==> src/rtl/maze_ram_arbiter.sv <==
// maze_ram_arbiter
// Shares the single-port 1-bit maze RAM between the maze generator
// (read/write), the VGA display scanner (read) and the player collision
// checker (read). The generator gets exclusive access while it holds
// gen_lock. Otherwise the two readers are served round-robin, and the
// generator is only served when both readers are idle.
//
// Optional feature: define MAZE_ARB_BOUNDS_CHECK_EN to enable address
// bounds checking. With it, an access at an address >= WIDTH*HEIGHT never
// writes, reads back as WALL (1), and pulses err for the grant cycle.
//
// Handshake (all sampling on the rising clock edge):
//   A requester raises req with a stable addr and keeps both until it sees
//   its gnt. Requests are sampled at edge E_k. The single winner's gnt is
//   high for cycle k+1 only, and ram_address/ram_data/ram_wren carry its
//   access in that same cycle. The RAM latches at E_{k+1}. ram_q is
//   captured at E_{k+2}, and the owner's rvalid/rdata are high for cycle
//   k+3. If req is still high during the gnt cycle, it counts as a new
//   request at E_{k+1}. Writes produce no rvalid.
module maze_ram_arbiter #(
   parameter int WIDTH  = 30,
   parameter int HEIGHT = 40,
   parameter int ADDR_W = 11
) (
   input  logic              clock,
   input  logic              reset,
   input  logic              gen_lock,
   input  logic              gen_req,
   input  logic              gen_we,
   input  logic [ADDR_W-1:0] gen_addr,
   input  logic              gen_wdata,
   output logic              gen_gnt,
   output logic              gen_rvalid,
   output logic              gen_rdata,
   input  logic              disp_req,
   input  logic [ADDR_W-1:0] disp_addr,
   output logic              disp_gnt,
   output logic              disp_rvalid,
   output logic              disp_rdata,
   input  logic              plyr_req,
   input  logic [ADDR_W-1:0] plyr_addr,
   output logic              plyr_gnt,
   output logic              plyr_rvalid,
   output logic              plyr_rdata,
   output logic [ADDR_W-1:0] ram_address,
   output logic              ram_data,
   output logic              ram_wren,
   input  logic              ram_q,
   output logic              err
);

   // The maze must fit in the RAM.
   if (WIDTH * HEIGHT > (2 ** ADDR_W)) begin : g_size_check
      $error("maze_ram_arbiter: WIDTH*HEIGHT exceeds the RAM depth");
   end

   // SHARED: readers round-robin, generator fills idle cycles.
   // DRAIN : no grants for two cycles while reads in flight retire.
   // GEN   : generator only.
   typedef enum logic [1:0] {
      SHARED = 2'd0,
      DRAIN  = 2'd1,
      GEN    = 2'd2
   } state_t;

   // Tag of the read travelling down the data-return pipeline.
   typedef enum logic [1:0] {
      OWN_NONE = 2'd0,
      OWN_GEN  = 2'd1,
      OWN_DISP = 2'd2,
      OWN_PLYR = 2'd3
   } owner_t;

   state_t            state, state_nx;
   logic [1:0]        drain_cnt, drain_cnt_nx;
   logic              ptr_plyr, ptr_plyr_nx;   // 0: display has priority
   logic              win_gen, win_disp, win_plyr;
   logic              any_win, win_we;
   logic [ADDR_W-1:0] win_addr;
   owner_t            rd_owner;
   logic              oob;

   // Owner-tag pipeline: stage a = grant cycle, stage b = RAM output cycle.
   owner_t            tag_a, tag_b;
   logic              oob_a, oob_b;

   // FSM state, drain counter and round-robin pointer registers.
   always_ff @(posedge clock or negedge reset) begin
      if (!reset) begin
         state     <= SHARED;
         drain_cnt <= 2'd0;
         ptr_plyr  <= 1'b0;
      end else begin
         state     <= state_nx;
         drain_cnt <= drain_cnt_nx;
         ptr_plyr  <= ptr_plyr_nx;
      end
   end

   // Next state and grant selection from the requests sampled this edge.
   always_comb begin
      state_nx     = state;
      drain_cnt_nx = drain_cnt;
      ptr_plyr_nx  = ptr_plyr;
      win_gen      = 1'b0;
      win_disp     = 1'b0;
      win_plyr     = 1'b0;
      case (state)
         SHARED: begin
            if (gen_lock) begin
               // The lock takes effect at once: no grant in this cycle.
               state_nx     = DRAIN;
               drain_cnt_nx = 2'd0;
            end else if (disp_req && (!plyr_req || !ptr_plyr)) begin
               win_disp    = 1'b1;
               ptr_plyr_nx = 1'b1;
            end else if (plyr_req) begin
               win_plyr    = 1'b1;
               ptr_plyr_nx = 1'b0;
            end else if (gen_req) begin
               win_gen = 1'b1;
            end
         end
         DRAIN: begin
            if (!gen_lock) begin
               state_nx     = SHARED;
               drain_cnt_nx = 2'd0;
            end else if (drain_cnt == 2'd1) begin
               state_nx     = GEN;
               drain_cnt_nx = 2'd0;
            end else begin
               drain_cnt_nx = drain_cnt + 2'd1;
            end
         end
         GEN: begin
            if (!gen_lock) begin
               state_nx = SHARED;
            end else if (gen_req) begin
               win_gen = 1'b1;
            end
         end
         default: begin
            state_nx     = SHARED;
            drain_cnt_nx = 2'd0;
         end
      endcase
   end

   // Winner's address, write flag and read-return owner.
   always_comb begin
      any_win  = win_gen | win_disp | win_plyr;
      win_we   = win_gen & gen_we;
      win_addr = gen_addr;
      rd_owner = OWN_NONE;
      if (win_disp) begin
         win_addr = disp_addr;
         rd_owner = OWN_DISP;
      end else if (win_plyr) begin
         win_addr = plyr_addr;
         rd_owner = OWN_PLYR;
      end else if (win_gen && !gen_we) begin
         rd_owner = OWN_GEN;
      end
   end

`ifdef MAZE_ARB_BOUNDS_CHECK_EN
   localparam logic [ADDR_W:0] CELLS = (ADDR_W + 1)'(WIDTH * HEIGHT);

   assign oob = ({1'b0, win_addr} >= CELLS);

   // Bounds error pulse, high for the grant cycle of an out-of-range access.
   always_ff @(posedge clock or negedge reset) begin
      if (!reset) begin
         err <= 1'b0;
      end else begin
         err <= any_win & oob;
      end
   end
`else
   assign oob = 1'b0;
   assign err = 1'b0;
`endif

   // Grant pulses and the RAM command for the grant cycle.
   always_ff @(posedge clock or negedge reset) begin
      if (!reset) begin
         gen_gnt     <= 1'b0;
         disp_gnt    <= 1'b0;
         plyr_gnt    <= 1'b0;
         ram_address <= '0;
         ram_data    <= 1'b0;
         ram_wren    <= 1'b0;
      end else begin
         gen_gnt  <= win_gen;
         disp_gnt <= win_disp;
         plyr_gnt <= win_plyr;
         if (any_win) begin
            ram_address <= win_addr;
         end
         ram_data <= win_we & gen_wdata;
         ram_wren <= win_we & ~oob;
      end
   end

   // Owner tags follow each read so the RAM output reaches its requester.
   always_ff @(posedge clock or negedge reset) begin
      if (!reset) begin
         tag_a <= OWN_NONE;
         tag_b <= OWN_NONE;
         oob_a <= 1'b0;
         oob_b <= 1'b0;
      end else begin
         tag_a <= rd_owner;
         oob_a <= (rd_owner != OWN_NONE) & oob;
         tag_b <= tag_a;
         oob_b <= oob_a;
      end
   end

   // Read-data return: one-cycle rvalid with the captured RAM bit
   // (or WALL for an out-of-range read).
   always_ff @(posedge clock or negedge reset) begin
      if (!reset) begin
         gen_rvalid  <= 1'b0;
         gen_rdata   <= 1'b0;
         disp_rvalid <= 1'b0;
         disp_rdata  <= 1'b0;
         plyr_rvalid <= 1'b0;
         plyr_rdata  <= 1'b0;
      end else begin
         gen_rvalid  <= (tag_b == OWN_GEN);
         gen_rdata   <= (tag_b == OWN_GEN) & (oob_b | ram_q);
         disp_rvalid <= (tag_b == OWN_DISP);
         disp_rdata  <= (tag_b == OWN_DISP) & (oob_b | ram_q);
         plyr_rvalid <= (tag_b == OWN_PLYR);
         plyr_rdata  <= (tag_b == OWN_PLYR) & (oob_b | ram_q);
      end
   end

endmodule
==> config.mk <==
export PLATFORM = asap7
export DESIGN_NAME = maze_ram_arbiter
export DESIGN_NICKNAME = d
export VERILOG_FILES = /design/src/rtl/maze_ram_arbiter.sv
export SDC_FILE = /design/constraint.sdc
export NUM_CORES = 1
export LEC_CHECK = 0
export BUFFER_PORTS_ARGS = -buffer_cell BUFx2_ASAP7_75t_R
export CAP_MARGIN = 10
export CORE_ASPECT_RATIO = 0.75
export CORE_MARGIN = 2
export CORE_UTILIZATION = 30
export CORNER = TC
export DETAILED_ROUTE_END_ITERATION = 8
export SLEW_MARGIN = 0
export SYNTH_ARGS = -nofsm -noshare
export SYNTH_HDL_FRONTEND = slang
export SYNTH_SLANG_ARGS = --single-unit
==> constraint.sdc <==
# times in ps, capacitances in fF
create_clock -name clock -period 330 [get_ports clock]
set_clock_uncertainty 10 [all_clocks]
set_input_delay 33 -clock clock [delete_from_list [all_inputs] [get_ports clock]]
set_output_delay 33 -clock clock [all_outputs]
set_load 5 [all_outputs]
# [Yosys cells after proc, flatten, opt, wreduce, memory -nomap -nowiden]
# Index checks and enable logic that the tools add are counted.
[word_totals] reg_bits=31 in_bits=42
[op_classes] bitwise_logic=9 add_sub_neg=1 n_reduce_logical=11 n_mux=29 eq_ne=9
[op_table] op="$mux 11" count=2
[op_table] op="$mux 2" count=9
[op_table] op="$mux 1" count=15
[op_table] op="$pmux 2 s3" count=2
[op_table] op="$eq 2x1->1 const B" count=3
[op_table] op="$eq 2x2->1 const B" count=3
[op_table] op="$reduce_and 3->1" count=2
[op_table] op="$and 1x1->1" count=5
[op_table] op="$ne 2x2->1 const B" count=2
[op_table] op="$logic_not 1->1" count=3
[op_table] op="$ne 3x3->1 const B" count=1
[op_table] op="$add 2x1->2 const B" count=1
[op_table] op="$logic_and 1x1->1" count=2
[op_table] op="$logic_not 2->1" count=1
[op_table] op="$not 1->1" count=2
[op_table] op="$or 1x1->1" count=2
[op_table] op="$pmux 1 s2" count=1
[op_table] op="$reduce_and 2->1" count=1
[op_table] op="$reduce_bool 2->1" count=1
[op_table] op="$logic_or 1x1->1" count=1

# [Logic depth before layout (Yosys ltp)]
[depth] ltp_word=10 mapped_depth=8

# [Least setup slack after synthesis]
# OpenSTA, ideal clock, no wires.
[synth_timing] path_type="register to register" startpoint="register ptr_plyr" endpoint="register ram_address[0]" n_path_buf=1 setup_time_ps=28.0 synth_period_minus_slack_ps=266.4 required_time_ps=292.0 t_arrival_ps=228.4 slack_ps=63.6 path_stages_with_launch=7 cell_sequence="DFFASRHQNx1 -> NAND2x1 -> AND5x2 -> BUFx6f -> NAND2x1 -> OA211x2 -> OAI22x1"
[synth_via] elab_chain_cells=8 word_cells_on_any_way=16 cone_classes="11 x mux; 2 x bitwise; 3 x reduce/logical"
[synth_lines] item="from (decl)" line_no="76" rtl="logic ptr_plyr, ptr_plyr_nx;"
[synth_lines] item="from (signal assigned)" line_no="96" rtl="ptr_plyr <= ptr_plyr_nx;"
[synth_lines] item="$logic_not 1->1 *" line_no="114" rtl="end else if (disp_req && (!plyr_req || !ptr_plyr)) begin"
[synth_lines] item="$logic_or 1x1->1 *" line_no="114"
[synth_lines] item="$logic_and 1x1->1 *" line_no="114"
[synth_lines] item="$mux 1" line_no="114"
[synth_lines] item="$mux 1" line_no="110" rtl="if (gen_lock) begin"
[synth_lines] item="$pmux 1 s2 / $mux 1 (equally long branches)" line_no="108" rtl="case (state)"
[synth_lines] item="$or 1x1->1 / $mux 11 (equally long branches)" line_no="151, 158"
[synth_lines] item="$or 1x1->1 / $mux 11 (equally long branches)" line_no="151, 155"
[synth_lines] item="to (signal assigned)" line_no="198" rtl="ram_address <= win_addr;"
[synth_lines] item="to (decl)" line_no="45" rtl="output logic [ADDR_W-1:0] ram_address,"
# Mark *: on every way between the ends. The rest lies on a longest branch, timed or not.
# A chain may end at the register's enable or synchronous reset.

# [Worst setup path after layout]
[layout_timing] startpoint="register ptr_plyr" endpoint="register ram_address[1]"
# The elaborated chain is that of the path after synthesis.

==> run summary <==
Status = finished, final reports clean
CP delay by family, top = simple AND/OR/NAND/NOR gates
Final Hold Fails = 0
Largest net degree at the start of global routing = 32
Die area = 167 µm²
CTS Root Cell = BUFx2
Core ar. = 74.4 µm²
Final Util = 0.437
CP endpoint kind = flip-flop
Tmin final = 288 ps
Fin area = 32.5 µm²
Antenna diodes = 0
Placed insts = 305
Total Wirelength = 527 µm
Setup bufs post-CTS = 0
WL/cell = 1.58 µm
Final nets = 321
Maximum clock frequency = 3480 MHz
Vias = 1776
CTS Sinks = 31
Slew HR = 0.571
Critical path arrival = 310 ps
Synthesized instance count = 167
Vias in the first global route = 1601
Starting Density = 0.319
Final non-filler cell total = 334
Synthesized area per cell = 0.142 µm²
FF/Latch Area = 11.8 µm²
Max Slew Vio Count = 0
Worst-Margin Slew = 137 ps
Vias per inst = 5.32
First-pass detailed-route iteration total = 3
Sequential-to-total area share from yosys stat = 0.495
Grt ovf = 0
Leakage = 20.9 nW
CP max stage cell = AND5x2
Routed Antenna Nets = 0
DPL Wire Length = 414 µm
CTS max path bufs = 2
CP bufs+invs = 0
VDD IR-drop max = 0.00302 V
Fin Setup TNS = 0 ps
CTS tree = done
RePlAce Congestion = 0.524
Yosys reg bits = 31
# resized after CTS = 0
Die Span Y = 11.7 µm
Worst path max stage delay = 82 ps
Area grow syn2layout = 37.0%
CP dominant cell by count = NAND2x1
First-pass GRT wire length = 833 µm
DR iter-0 viols = 43
Final setup fails = 0
CP startpoint kind = flip-flop
Site Rows = 27
GRT Total Usage = 0.0388
Max_cap viols = 0
Worst Hold Class = input port to flip-flop
Instance area after placement = 30.2 µm²
TritonCTS buffer count = 5
DRC errors left = 0
Fill cells = 416
CP Cell Sequence = NAND2x1, AND5x2, NAND2x1, OA211x2, OAI22x1
Syn Std Cell Area = 23.8 µm²
Worst-Skew Late Latency = 50 ps
PwrDens = 9530 nW/µm²
WS Path Type = flip-flop to flip-flop
Final Power = 0.000310 W
Ports = 65
YS warnings = 1
Area of the multi-input gates = 8.69 µm²
Clock slew at reported path FFs = 30 ps
Port Buffer Count = 63
Share of cells above drive strength 1 = 0.421
Required @ worst endpoint = 352 ps
FF-to-FF setup slack = 42 ps
H-tree Lvls = 2
Netlist cell types = 28
Period utilisation layout = 0.872
CP max FO = 24
Most common cell after layout, fill and taps aside = BUFx2
Die X = 14.3 µm
Most frequent cells in the layout = BUFx2, INVx1, DFFASRHQNx1, TIEHIx1, NAND2x1
RSZ-0062 raised after global routing = false
-- metal layers --
layer	vias up	GRT usage	wire, µm
M7	-	0	0
M2	926	0.0896	231
M1	716	-	-
M5	0	0.0171	31
M6	0	0	0
M3	100	0.0616	207
M4	34	0.0242	57
-- logic make-up after synthesis --
| kind of cell | Yosys count | synth area share |
|---|---|---|
| buffers and inverters | 55 | 0.136 |
| AOI/OAI and AO/OA | 41 | 0.210 |
| and+or+nand+nor | 38 | 0.156 |
| DFF | 31 | 0.495 |
| other | 2 | 0.00368 |
-- flip-flops by register name, summed over array words and instances (netlist names) --
name         cells
state            2
ram_data         1
tag_b            2
ram_address     11
disp_gnt         1
plyr_rvalid      1
gen_rdata        1
tag_a            2
ptr_plyr         1
plyr_rdata       1
disp_rdata       1
gen_gnt          1
disp_rvalid      1
gen_rvalid       1
plyr_gnt         1
ram_wren         1
drain_cnt        2
-- power breakdown --
| group | internal (W) | leakage (nW) | switching [W] | total [W] |
|---|---|---|---|---|
| combinational | 0.0000464 | 15.0 | 0.0000676 | 0.000114 |
| sequential | 0.000104 | 4.89 | 0.0000137 | 0.000118 |
| clock | 0.0000394 | 0.964 | 0.0000390 | 0.0000784 |
| total | 0.000190 | 20.9 | 0.000120 | 0.000310 |
-- synth_stat cells --
cell type	n	area, µm²
OR4x1	1	0.102
NAND3x1	1	0.160
TIELOx1	1	0.0437
BUFx12f	1	0.262
NAND2x2	1	0.146
AND4x1	1	0.102
AOI21x1	2	0.233
AO21x1	3	0.262
OAI21x1	12	1.40
BUFx3	6	0.525
NOR2x1	2	0.175
OR3x1	2	0.175
OA211x2	11	1.28
BUFx4f	1	0.117
INVx1	42	1.84
NAND2x1	15	1.31
BUFx2	1	0.0729
AND3x2	1	0.102
OAI22x1	11	1.60
DFFASRHQNx1	31	11.8
TIEHIx1	1	0.0437
BUFx6f	2	0.292
AND5x2	1	0.292
AND3x1	7	0.612
INVx2	2	0.117
OA21x2	2	0.204
OR2x2	1	0.0875
AND2x2	5	0.437
-- worst reg2reg max path, stage by stage (launching register included) --
cell         delay [ps]
DFFASRHQNx1          78
NAND2x1              23
AND5x2               82
NAND2x1              22
OA211x2              40
OAI22x1              14
-- final cells by class --
cell class / instances / area share
Sequential cell: 31 / 0.361
Clock inverter: 1 / 0.00224
Tie cell: 32 / 0.0430
Clock buffer: 7 / 0.0228
Timing Repair Buffer: 86 / 0.195
Multi-Input combinational cell: 79 / 0.267
Inverter: 44 / 0.0600
Tap cell: 54 / 0.0484
-- worst paths after layout --
check                      startpoint             end  cells past startpoint
setup / recovery             ptr_plyr  ram_address[1]                      5
hold / removal                  ram_q       gen_rdata                      3
setup reg to reg             ptr_plyr  ram_address[1]                      5
hold reg to reg              tag_a[1]        tag_b[1]                      1
max in group asynchronous       reset         gen_gnt                      2
min in group asynchronous       reset        disp_gnt                      2
-- through the flow --
stage | setup slack (ps) | hold slack [ps]
floorplan | 63.6 | 1.84
global placement | 47.4 | 37.1
detailed placement | 44.4 | 37.3
CTS | 42.4 | 1.74
global route | 31.9 | 2.36
finish | 42.4 | 5.08
-- what timing repair did --
action                     4_1_cts  5_1_grt
hold buffers                    21        0
setup endpoints to repair        0        0
hold endpoints to repair        51        0
Note: power is estimated with default switching activity, not from simulation.
